--- config.mk ---
export PLATFORM = ihp-sg13g2
export DESIGN_NAME = param_fifo_flat
export DESIGN_NICKNAME = d
export VERILOG_FILES = /design/src/rtl/fifo_pkg.sv /design/src/rtl/param_fifo_if.sv /design/src/rtl/fifo_mem.sv /design/src/rtl/param_fifo.sv /design/src/flat_wrapper.sv
export SDC_FILE = /design/constraint.sdc
export NUM_CORES = 1
export LEC_CHECK = 0
export BUFFER_PORTS_ARGS = -buffer_cell sg13g2_buf_4
export CORE_MARGIN = 18
export CORE_UTILIZATION = 54
export DETAILED_ROUTE_END_ITERATION = 10
export GPL_ROUTABILITY_DRIVEN = 0
export PLACE_DENSITY = 0.77
export SLEW_MARGIN = 20
export SYNTH_ARGS = -nofsm -noshare
export SYNTH_HDL_FRONTEND = slang
export SYNTH_HIERARCHICAL = 1
export SYNTH_SLANG_ARGS = --single-unit
--- constraint.sdc ---
create_clock -name clk -period 1.45 [get_ports clk]
set_input_delay 0.3625 -clock clk [delete_from_list [all_inputs] [get_ports clk]]
set_output_delay 0.3625 -clock clk [all_outputs]
set_load 0.01 [all_outputs]
--- src/rtl/fifo_pkg.sv ---
// Shared FIFO types.
// fifo_status_t bundles the FIFO status flags so that consumers can pass
// them around as one value.
package fifo_pkg;

    typedef struct packed {
        logic full;
        logic empty;
        logic almost_full;
        logic almost_empty;
        logic overflow;
        logic underflow;
    } fifo_status_t;

endpackage

--- src/rtl/param_fifo_if.sv ---
// Data handshake bundle between a FIFO producer/consumer and param_fifo.
//   fifo_data_in      : write data
//   fifo_data_push    : write request
//   fifo_data_pop     : read request
//   fifo_data_out     : head entry (show-ahead)
//   fifo_data_out_vld : head entry valid
// master = the side driving push/pop; slave = the FIFO.
interface param_fifo_if #(
    parameter int DATA_WIDTH = 8
);
    logic [DATA_WIDTH-1:0] fifo_data_in;
    logic                  fifo_data_push;
    logic                  fifo_data_pop;
    logic [DATA_WIDTH-1:0] fifo_data_out;
    logic                  fifo_data_out_vld;

    modport master (
        output fifo_data_in, fifo_data_push, fifo_data_pop,
        input  fifo_data_out, fifo_data_out_vld
    );

    modport slave (
        input  fifo_data_in, fifo_data_push, fifo_data_pop,
        output fifo_data_out, fifo_data_out_vld
    );
endinterface

--- src/rtl/fifo_mem.sv ---
// FIFO storage: DEPTH x DATA_WIDTH, one synchronous write port and one
// asynchronous read port. Contents are deliberately not reset.
//   clk     : clock
//   wr_en   : write strobe
//   wr_addr : write index
//   wr_data : write data
//   rd_addr : read index
//   rd_data : combinational read data
module fifo_mem #(
    parameter  int DATA_WIDTH = 8,
    parameter  int DEPTH      = 16,
    localparam int AW         = $clog2(DEPTH)
) (
    input  logic                  clk,
    input  logic                  wr_en,
    input  logic [AW-1:0]         wr_addr,
    input  logic [DATA_WIDTH-1:0] wr_data,
    input  logic [AW-1:0]         rd_addr,
    output logic [DATA_WIDTH-1:0] rd_data
);

    logic [DATA_WIDTH-1:0] mem [DEPTH];

    always_ff @(posedge clk) begin
        if (wr_en) begin
            mem[wr_addr] <= wr_data;
        end
    end

    assign rd_data = mem[rd_addr];

endmodule

--- src/rtl/param_fifo.sv ---
// Parameterised synchronous show-ahead FIFO.
//   clk, reset         : clock, synchronous active-high reset
//   fifo_flush         : discard all entries (beats push/pop)
//   fifo_err_clr       : clear sticky overflow/underflow
//   bus (slave)        : data in, push, pop, data out, data valid
//   fifo_full/empty    : occupancy == DEPTH / == 0
//   fifo_almost_full   : occupancy >= AF_LEVEL
//   fifo_almost_empty  : occupancy <= AE_LEVEL
//   fifo_count         : occupancy 0..DEPTH
//   fifo_overflow      : sticky, push while full without a pop
//   fifo_underflow     : sticky, pop while empty
// DEPTH must be a power of two and at least 4.
module param_fifo
    import fifo_pkg::*;
#(
    parameter int DATA_WIDTH = 8,
    parameter int DEPTH      = 16,
    parameter int AF_LEVEL   = DEPTH - 2,
    parameter int AE_LEVEL   = 2
) (
    input  logic                     clk,
    input  logic                     reset,
    input  logic                     fifo_flush,
    input  logic                     fifo_err_clr,
    param_fifo_if.slave              bus,
    output logic                     fifo_full,
    output logic                     fifo_empty,
    output logic                     fifo_almost_full,
    output logic                     fifo_almost_empty,
    output logic [$clog2(DEPTH):0]   fifo_count,
    output logic                     fifo_overflow,
    output logic                     fifo_underflow
);

    localparam int AW = $clog2(DEPTH);
    localparam int CW = AW + 1;
    localparam logic [CW-1:0] AF_CNT  = CW'(AF_LEVEL);
    localparam logic [CW-1:0] AE_CNT  = CW'(AE_LEVEL);
    localparam logic [CW-1:0] ONE     = {{AW{1'b0}}, 1'b1};

    // Pointers carry one extra wrap bit above the index.
    logic [AW:0]           wr_ptr;
    logic [AW:0]           rd_ptr;
    logic [CW-1:0]         count_q;
    logic                  ovf_q;
    logic                  udf_q;
    logic [DATA_WIDTH-1:0] rd_data;
    logic                  idx_eq;
    logic                  pop_ok;
    logic                  push_ok;
    logic                  ovf_evt;
    logic                  udf_evt;
    fifo_status_t          status;

    assign idx_eq = (wr_ptr[AW-1:0] == rd_ptr[AW-1:0]);

    assign status.empty        = idx_eq && (wr_ptr[AW] == rd_ptr[AW]);
    assign status.full         = idx_eq && (wr_ptr[AW] != rd_ptr[AW]);
    assign status.almost_full  = (count_q >= AF_CNT);
    assign status.almost_empty = (count_q <= AE_CNT);
    assign status.overflow     = ovf_q;
    assign status.underflow    = udf_q;

    // A pop frees a slot in the same cycle, so a push into a full FIFO is
    // accepted when paired with an accepted pop. Flushed requests do nothing.
    assign pop_ok  = bus.fifo_data_pop && !status.empty && !fifo_flush;
    assign push_ok = bus.fifo_data_push && (!status.full || pop_ok) && !fifo_flush;
    assign ovf_evt = bus.fifo_data_push && status.full && !pop_ok && !fifo_flush;
    assign udf_evt = bus.fifo_data_pop && status.empty && !fifo_flush;

    always_ff @(posedge clk) begin
        if (reset) begin
            wr_ptr  <= '0;
            rd_ptr  <= '0;
            count_q <= '0;
            ovf_q   <= 1'b0;
            udf_q   <= 1'b0;
        end else begin
            if (fifo_flush) begin
                wr_ptr  <= '0;
                rd_ptr  <= '0;
                count_q <= '0;
            end else begin
                if (push_ok) wr_ptr <= wr_ptr + ONE;
                if (pop_ok)  rd_ptr <= rd_ptr + ONE;
                if (push_ok && !pop_ok)      count_q <= count_q + ONE;
                else if (pop_ok && !push_ok) count_q <= count_q - ONE;
            end
            // A fresh error event wins over a simultaneous clear.
            ovf_q <= ovf_evt || (ovf_q && !fifo_err_clr);
            udf_q <= udf_evt || (udf_q && !fifo_err_clr);
        end
    end

    fifo_mem #(
        .DATA_WIDTH (DATA_WIDTH),
        .DEPTH      (DEPTH)
    ) u_mem (
        .clk     (clk),
        .wr_en   (push_ok),
        .wr_addr (wr_ptr[AW-1:0]),
        .wr_data (bus.fifo_data_in),
        .rd_addr (rd_ptr[AW-1:0]),
        .rd_data (rd_data)
    );

    assign bus.fifo_data_out     = status.empty ? '0 : rd_data;
    assign bus.fifo_data_out_vld = !status.empty;

    assign fifo_full         = status.full;
    assign fifo_empty        = status.empty;
    assign fifo_almost_full  = status.almost_full;
    assign fifo_almost_empty = status.almost_empty;
    assign fifo_count        = count_q;
    assign fifo_overflow     = status.overflow;
    assign fifo_underflow    = status.underflow;

endmodule

--- src/flat_wrapper.sv ---
// flat-port wrapper written by rule: the top's interface ports become plain ports
module param_fifo_flat import fifo_pkg::*;
#(
    parameter int DATA_WIDTH = 8,
    parameter int DEPTH      = 16,
    parameter int AF_LEVEL   = DEPTH - 2,
    parameter int AE_LEVEL   = 2
)
  (clk, reset, fifo_flush, fifo_err_clr, fifo_full, fifo_empty, fifo_almost_full, fifo_almost_empty, fifo_count, fifo_overflow, fifo_underflow, bus_fifo_data_in, bus_fifo_data_push, bus_fifo_data_pop, bus_fifo_data_out, bus_fifo_data_out_vld);
  param_fifo_if #(.DATA_WIDTH(DATA_WIDTH)) bus_i ();
  input  logic clk;
  input  logic reset;
  input  logic fifo_flush;
  input  logic fifo_err_clr;
  output logic fifo_full;
  output logic fifo_empty;
  output logic fifo_almost_full;
  output logic fifo_almost_empty;
  output logic [$clog2(DEPTH):0] fifo_count;
  output logic fifo_overflow;
  output logic fifo_underflow;
  input wire logic [$bits(bus_i.fifo_data_in)-1:0] bus_fifo_data_in;
  input wire logic [$bits(bus_i.fifo_data_push)-1:0] bus_fifo_data_push;
  input wire logic [$bits(bus_i.fifo_data_pop)-1:0] bus_fifo_data_pop;
  output wire logic [$bits(bus_i.fifo_data_out)-1:0] bus_fifo_data_out;
  output wire logic [$bits(bus_i.fifo_data_out_vld)-1:0] bus_fifo_data_out_vld;
  assign bus_i.fifo_data_in = bus_fifo_data_in;
  assign bus_i.fifo_data_push = bus_fifo_data_push;
  assign bus_i.fifo_data_pop = bus_fifo_data_pop;
  assign bus_fifo_data_out = bus_i.fifo_data_out;
  assign bus_fifo_data_out_vld = bus_i.fifo_data_out_vld;
  param_fifo #(.DATA_WIDTH(DATA_WIDTH), .DEPTH(DEPTH), .AF_LEVEL(AF_LEVEL), .AE_LEVEL(AE_LEVEL)) u_core (.clk(clk), .reset(reset), .fifo_flush(fifo_flush), .fifo_err_clr(fifo_err_clr), .bus(bus_i), .fifo_full(fifo_full), .fifo_empty(fifo_empty), .fifo_almost_full(fifo_almost_full), .fifo_almost_empty(fifo_almost_empty), .fifo_count(fifo_count), .fifo_overflow(fifo_overflow), .fifo_underflow(fifo_underflow));
endmodule
==> metrics.txt, run 1 <==
ys flop type dfrbpq_1; Slew Limit Headroom 87.1%; worst endpoint required time 1.09 ns; Reg2Reg Setup Slack -0.16 ns; vias in the first global route 5304; synthesis-to-finish area growth 31.7%; commonest non-fill, non-tap cell in the layout tiehi; Syn Inst Count 525; Skew-Pair Late Insertion Delay 0.38 ns; share of layout cells above drive strength 1 21.2%; Antenna Violating Nets Remaining 0; clk slew on worst S/H paths 0.03 ns; average wire per cell in the routed design 29.6 µm; critical path arrival 1.45 ns; hold_sp reset; Max VDD drop 11.8 mV; drt initial violations 361; grt ovf 0; CTS Hold Buffers Added 0; full die area 36500 µm²; largest net degree at the start of global routing 17; Cell Area, Placed 15000 µm²; number of synthesized register bits 145; setup ws final -0.361 ns; most frequent cells in the layout 145 x tiehi, 140 x dfrbpq_1, 128 x mux2_1; top cell type's share of synthesized area 54.7%; Sequential Area 7110 µm²; Die Y 191 µm; max-fanout violation count 1; hold crit path type primary input to register; Metal2 Routed Length 13500 µm; Endpoint, Worst Hold u_core/fifo_underflow; drt drc 0; vias 4858; Achievable Freq 552 MHz; Die W 191 µm; sequential area share after synthesis 54.7%; vias per cell 5.92; Min-Delay Path Depth 2; Core ar. 23400 µm²; largest cells by area after synthesis dfrbpq_1 55%, mux2_1 18%, mux4_1 9.4%, buf_8 2.2%, nor2_1 1.9%; maximum buffer depth of the clock tree 3; Synth cell types 33; Worst Path Max Fanout 8; Initial Utilization 55.6%; initial antenna violation count 0; Metal3 routed WL 9930 µm; hpwl dp 16500 µm; Reg-to-Reg End u_core/u_mem/mem[2][3]; Hold Fails Final Rpt 0; status finished, violations left; io pins 34; CTS Root Cell buf_8; warnings from Yosys 5; cell leakage power 548 nW; PD cells 633 nW/µm²; min Tclk post-route 1.81 ns; CTS tree built; top cell type by total area after synthesis dfrbpq_1; Final #Nets 822; DRT Pass-1 Iters 4; Fillers 913; Worst setup EP type output port; Slew Limit Fails 0; maxcap violations 0; WL final 24300 µm; Slew @ Worst Pin 0.324 ns; Crit Reg-Reg Startpoint u_core/rd_ptr[2]; routed wl Metal4 907 µm; # diodes 0; port buffer count 33; cts bufs inserted 49; skew final 0.00949 ns; # Taps 0; Mean Syn Cell Area 24.7 µm²; cell area after synthesis 13000 µm²; fin area 17100 µm²; combined area of the multi-input logic cells 5290 µm²; Setup CP Type register to output port; clk sinks 145; Reg2Reg Depth 11; H-tree levels 5; startpoint types register; failing checks max-fanout violations, negative setup slack; dpl ws -0.0961 ns; Setup-failing EPs final 142; RSZ-0062 raised after global routing true; final worst-path cycle share 125%; num rows 40; total global-route track usage 9.26%; first-pass GRT wire length 38000 µm
worst max path at each step:
| stage | startpoint | to | slack (ns) | cells past startpoint |
|---|---|---|---|---|
| 2_1_floorplan | u_core/rd_ptr[1] | u_core/u_mem/mem[10][0] | 0.01 | 9 |
| 4_1_cts | u_core/rd_ptr[2] | bus_fifo_data_out[7] | -0.37 | 7 |
| 6_report | u_core/rd_ptr[2] | bus_fifo_data_out[7] | -0.36 | 9 |
| 3_5_place_dp | u_core/rd_ptr[0] | bus_fifo_data_out[1] | -0.1 | 7 |
| 5_1_grt | u_core/rd_ptr[2] | bus_fifo_data_out[6] | -0.45 | 9 |
| 3_3_place_gp | u_core/rd_ptr[0] | bus_fifo_data_out[1] | -0.08 | 7 |
stage by stage:
step	hold slack [ns]	total power [mW]	std cells	utilization, %	TNS, ns
global route	0.118	11.1	821	73.2	-28.70
floorplan	0.298	5.94	668	-	0
detailed placement	0.309	6.09	736	64.3	-2.16
global placement	0.308	6.07	736	64.3	-1.40
finish	0.134	10.8	821	73.2	-17.98
CTS	0.118	10.8	819	73.0	-13.96
cells in the mapped netlist, drive strengths merged (3+ instances only):
library cell and count:
a21oi 8, a22oi 20, and2 17, buf 49
dfrbpq 145, inv 7, mux2 138, mux4 32
nand2 12, nand2b 6, nand3 9, nand3b 5
nand4 3, nor2 35, nor2b 4, nor3 9
o21ai 5, xnor2 7
state kept, by name (all words and copies together) (netlist names):
signal                 count
u_core/wr_ptr              5
u_core/u_mem/mem         128
u_core/fifo_underflow      1
u_core/fifo_overflow       1
u_core/rd_ptr              5
u_core/fifo_count          5
logic make-up after synthesis:
kind of cell              synth area share (%)
AOI/OAI and AO/OA                         2.68
xor gates and xnor gates                  1.01
buffers and inverters                     5.17
DFF                                       54.7
muxes                                     28.8
other                                    0.112
and+or+nand+nor                           7.52
worst max-delay path, cell delays in order, from the launching register on:
cell and delay, ns:
dfrbpq_2 0.25, buf_2 0.11, xnor2_1 0.10, nand4_1 0.10, buf_2 0.11, nor2_2 0.10
inv_4 0.05, buf_8 0.09, and2_1 0.08, buf_4 0.08
per-layer routing:
layer	global-route usage, %	up-vias	share of wire [%]
Metal1	-	2481	-
Metal2	24.4	2254	55
Metal3	13.6	123	41
Metal4	0.208	0	3.7
Metal5	0	-	0
area by class of cell:
type	instances	share of cell area, %
flip-flops and latches	145	41.6
repair buffers	138	11.8
inverters	7	0.255
tie cells	145	6.15
clock inverters	15	0.477
multi-input cells	322	31.0
clock buffers	49	8.79
timing repair:
item / in CTS / in global routing
setup buffers: 19 / 6
pin swaps: 29 / 8
gates resized for setup: 39 / 13
endpoints found under the setup margin: 121 / 149
power by group:
part	internal [mW]	switching, mW
sequential	5.59	0.0524
clock	3.30	1.44
combinational	0.232	0.210
Note: power is estimated with default switching activity, not from simulation.
==> run 2: changes to the inputs <==
Settings changed: CORE_MARGIN 18 to 22, REMOVE_ABC_BUFFERS set to 1.
==> metrics.txt, run 2 (synthesized netlist as in run 1, its figures left out) <==
Hold Fails Final Rpt 0; H-tree levels 5; Setup-failing EPs final 139; Reg2Reg Depth 11; Cell Area, Placed 14900 µm²; crit-path max cell delay 0.22 ns; skew final 0.00272 ns; Max VDD drop 6.32 mV; maximum buffer depth of the clock tree 3; vias in the first global route 5096; commonest non-fill, non-tap cell in the layout tiehi; grt Metal3 use 12.6%; vias per cell 6.00; Slew Limit Headroom 88.4%; first-pass GRT wire length 36800 µm; Core ar. 23400 µm²; CTS tree built; largest net degree at the start of global routing 17; Slew Limit Fails 0; maxcap violations 0; cts bufs inserted 49; final core utilization 72.4%; Achievable Freq 560 MHz; hold_sp reset; Crit-path slowest cell mux4_1; Die W 199 µm; Fillers 899; critical path arrival 1.42 ns; Skew-Pair Late Insertion Delay 0.37 ns; full die area 39600 µm²; clk slew on worst S/H paths 0.03 ns; max FFs per register 128; Initial Utilization 55.6%; most frequent cells in the layout 145 x tiehi, 141 x dfrbpq_1, 128 x mux2_1; io pins 34; failing checks max-fanout violations, negative setup slack; min Tclk post-route 1.79 ns; GR Layer Usage Metal2 21.5%; startpoint types register; dpl ws -0.0593 ns; worst endpoint required time 1.09 ns; average wire per cell in the routed design 30.1 µm; share of layout cells above drive strength 1 20.9%; hold_ws 0.138 ns; global route hottest layer Metal2; # diodes 0; hold crit path type primary input to register; Reg2Reg Setup Slack -0.11 ns; port buffer count 33; num rows 40; final worst-path cycle share 123%; DRT Pass-1 Iters 5; Final #Nets 806; Endpoint, Worst Hold u_core/fifo_overflow; cell leakage power 561 nW; max-fanout violation count 1; RSZ-0062 raised after global routing true; Antenna Violating Nets Remaining 0; Worst Path Max Fanout 5; synthesis-to-finish area growth 30.3%; total global-route track usage 8.27%; CP cell instances buf_8 -> buf_2 -> buf_8 -> mux4_1 -> a22oi_1 -> nand2_1 -> and2_1 -> buf_4; PD cells 639 nW/µm²; GRT Metal4 Usage 0%; hpwl dp 16200 µm; # Taps 0; grt ovf 0; Die Y 199 µm; drt initial violations 226; Setup CP Type register to output port; status finished, violations left; fin area 16900 µm²; clk sinks 145; setup ws final -0.335 ns; most flop-heavy register u_core/u_mem/mem; Min-Delay Path Depth 2; Slew @ Worst Pin 0.292 ns; Reg-to-Reg End u_core/u_mem/mem[2][0]; Worst setup EP type output port; CTS Root Cell buf_8; Crit Reg-Reg Startpoint u_core/rd_ptr[2]; WL final 24200 µm; initial antenna violation count 0; drt drc 0; CP most frequent cell buf_8; vias 4834
-- run 2: worst max path at each step --
stage,end,cells after the start,slack [ns],start
after floorplan,u_core/u_mem/mem[0][0],7,-1.23,u_core/rd_ptr[2]
after global placement,bus_fifo_data_out[0],7,-0.04,u_core/rd_ptr[2]
after detailed placement,bus_fifo_data_out[0],7,-0.06,u_core/rd_ptr[2]
after CTS,bus_fifo_data_out[3],7,-0.36,u_core/rd_ptr[2]
after global routing,bus_fifo_data_out[3],7,-0.44,u_core/rd_ptr[2]
final,bus_fifo_data_out[1],8,-0.34,u_core/rd_ptr[2]
-- run 2: power by group --
group          internal, mW  switching (mW)
Clock                  3.30            1.43
Combinational         0.225           0.211
Sequential             5.59          0.0565
Total                  9.11            1.70
-- run 2: final cells by class --
type                            instances  area (µm²)  area share (%)
Timing Repair Buffer                  122        1840            10.9
Clock buffer                           49        1500            8.89
Clock inverter                         15        81.6           0.482
Sequential cell                       145        7110            42.0
Tie cell                              145        1050            6.22
Multi-Input combinational cell        322        5290            31.2
Inverter                                7        47.2           0.279
-- run 2: per-layer routing --
metal | up-vias | wire, µm
Metal2 | 2257 | 13300
Metal1 | 2452 | -
Metal3 | 125 | 10000
Metal5 | - | 0
Metal4 | 0 | 890
-- run 2: repair_timing --
| action | in CTS | in global routing |
|---|---|---|
| pin swaps | 12 | 13 |
| gates cloned | 0 | 0 |
| setup endpoints to repair | 12 | 144 |
| setup buffers | 8 | 9 |
| resized for setup | 32 | 22 |
| hold buffers | 0 | 0 |
-- run 2: critical path, delay by kind of cell (launching register included) --
| kind | cells | cell delay (ns) |
|---|---|---|
| buffers and inverters | 4 | 0.33 |
| muxes | 1 | 0.22 |
| DFF | 1 | 0.21 |
| and+or+nand+nor | 2 | 0.15 |
| AOI/OAI and AO/OA | 1 | 0.13 |
-- run 2: through the flow --
step                std cells  power, mW  TNS [ns]
CTS                       800       10.8     -3.82
global placement          728       6.06    -0.177
global route              805       11.1    -23.57
detailed placement        728       6.08    -0.477
finish                    805       10.8     -9.35
floorplan                 619       5.91   -146.76
==> run 3: changes to the inputs <==
Settings changed: RECOVER_POWER set to 25.
==> metrics.txt, run 3 (synthesized netlist as in run 1, its figures left out) <==
Achievable Freq 562 MHz; min Tclk post-route 1.78 ns; cts bufs inserted 49; clk slew on worst S/H paths 0.03 ns; Slew Limit Fails 0; grt ovf 0; most flop-heavy register u_core/u_mem/mem; skew final 0.00285 ns; full die area 39600 µm²; vias per cell 6.00; combined area of the multi-input logic cells 5290 µm²; max-fanout violation count 1; startpoint types register; hold crit path type primary input to register; drt drc 0; port buffer count 33; Placed Cells 728; WL final 24200 µm; final cell count without fillers 805; Hold Fails Final Rpt 0; Slew Limit Headroom 87.7%; DRT Pass-1 Iters 4; Flop pwr share 52.2%; Cell Area, Placed 14900 µm²; Die W 199 µm; io pins 34; Logic pwr share 4.0%; drt initial violations 240; clk sinks 145; H-tree levels 5; CTS tree built; Initial Utilization 55.6%; clock share of power 43.7%; max FFs per register 128; critical path arrival 1.42 ns; CTS Root Cell buf_8; Slew @ Worst Pin 0.308 ns; num rows 40; total power 10.8 mW; vias 4827; Worst setup EP type output port; Die Y 199 µm; setup ws final -0.330 ns; final core utilization 72.4%; Sequential Area 7110 µm²; Setup CP Type register to output port; Final #Nets 806; Critical Path Sink bus_fifo_data_out[3]; Reg2Reg Depth 11; RSZ-0062 raised after global routing true; largest net degree at the start of global routing 17; PD cells 639 nW/µm²; Reg-to-Reg End u_core/u_mem/mem[2][0]; total global-route track usage 8.27%; # diodes 0; average wire per cell in the routed design 30.0 µm; # Taps 0; Antenna Violating Nets Remaining 0; Max VDD drop 6.31 mV; first-pass GRT wire length 36800 µm; Setup-failing EPs final 139; status finished, violations left; maximum buffer depth of the clock tree 3; cell leakage power 561 nW; final worst-path cycle share 123%; NetSw 1.70 mW; fin area 16900 µm²; commonest non-fill, non-tap cell in the layout tiehi; worst endpoint required time 1.09 ns; maxcap violations 0; switch share 15.7%; most frequent cells in the layout 145 x tiehi, 143 x dfrbpq_1, 128 x mux2_1; Core ar. 23400 µm²; Worst Setup SP u_core/rd_ptr[2]; CTS Hold Buffers Added 0; synthesis-to-finish area growth 30.2%; hpwl dp 16200 µm; failing checks max-fanout violations, negative setup slack; Internal Power 9.11 mW; Reg2Reg Setup Slack -0.10 ns; Fillers 900; share of layout cells above drive strength 1 20.2%; vias in the first global route 5096; Skew-Pair Late Insertion Delay 0.37 ns; dpl ws -0.0593 ns; Worst Path Max Fanout 5; initial antenna violation count 0; Crit Reg-Reg Startpoint u_core/rd_ptr[2]
==> run 3: cell count changes in the layout (fill, tap and decap cells not counted) <==
cell and change:
buf_1 +1, buf_4 -3, dfrbpq_1 +2, dfrbpq_2 -2, dlygate4sd2_1 +2
==> run 3: cell type report <==
| type | count | share of cell area, % |
|---|---|---|
| Sequential cell | 145 | 42.0 |
| Timing Repair Buffer | 122 | 10.8 |
| Multi-Input combinational cell | 322 | 31.3 |
| Inverter | 7 | 0.279 |
| Tie cell | 145 | 6.22 |
| Clock buffer | 49 | 8.89 |
| Clock inverter | 15 | 0.483 |
==> run 3: metal layers <==
metal,GRT usage (%),wire length (µm),vias to the layer above
Metal5,0,0,-
Metal1,-,-,2454
Metal2,21.5,13400,2256
Metal4,0,788,0
Metal3,12.6,10000,117
==> run 3: stage by stage <==
stage | setup TNS, ns | hold slack, ns
5_1_grt | -23.61 | 0.111
6_report | -8.61 | 0.138
3_3_place_gp | -0.177 | 0.308
4_1_cts | -3.82 | 0.120
2_1_floorplan | -146.76 | 0.299
3_5_place_dp | -0.477 | 0.309
==> run 3: power by group through the flow <==
stage	combinational [mW]	clock [mW]	sequential (mW)
floorplan	0.238	0	5.67
global placement	0.383	0	5.68
detailed placement	0.392	0	5.69
CTS	0.412	4.75	5.65
global route	0.471	4.95	5.65
finish	0.437	4.73	5.65
==> run 3: critical path, stage by stage (launching register included) <==
cell,delay (ns)
dfrbpq_2,0.21
buf_8,0.10
buf_16,0.07
mux4_1,0.21
a22oi_1,0.19
nand2_1,0.10
and2_1,0.09
buf_4,0.07
==> run 3: worst min-delay path by stage <==
stage                                    to               startpoint  cells after the start  slack [ns]
floorplan            u_core/u_mem/mem[1][1]   u_core/u_mem/mem[1][1]                      1        0.30
global placement    u_core/u_mem/mem[14][2]  u_core/u_mem/mem[14][2]                      1        0.31
detailed placement   u_core/u_mem/mem[6][7]   u_core/u_mem/mem[6][7]                      1        0.31
CTS                    u_core/fifo_overflow                    reset                      2        0.12
global route           u_core/fifo_overflow                    reset                      2        0.11
finish                 u_core/fifo_overflow                    reset                      2        0.14
==> run 3: timing repair <==
action | CTS | global route
pin swaps | 12 | 13
endpoints found under the setup margin | 12 | 144
gates resized for setup | 32 | 22
setup buffers | 8 | 9
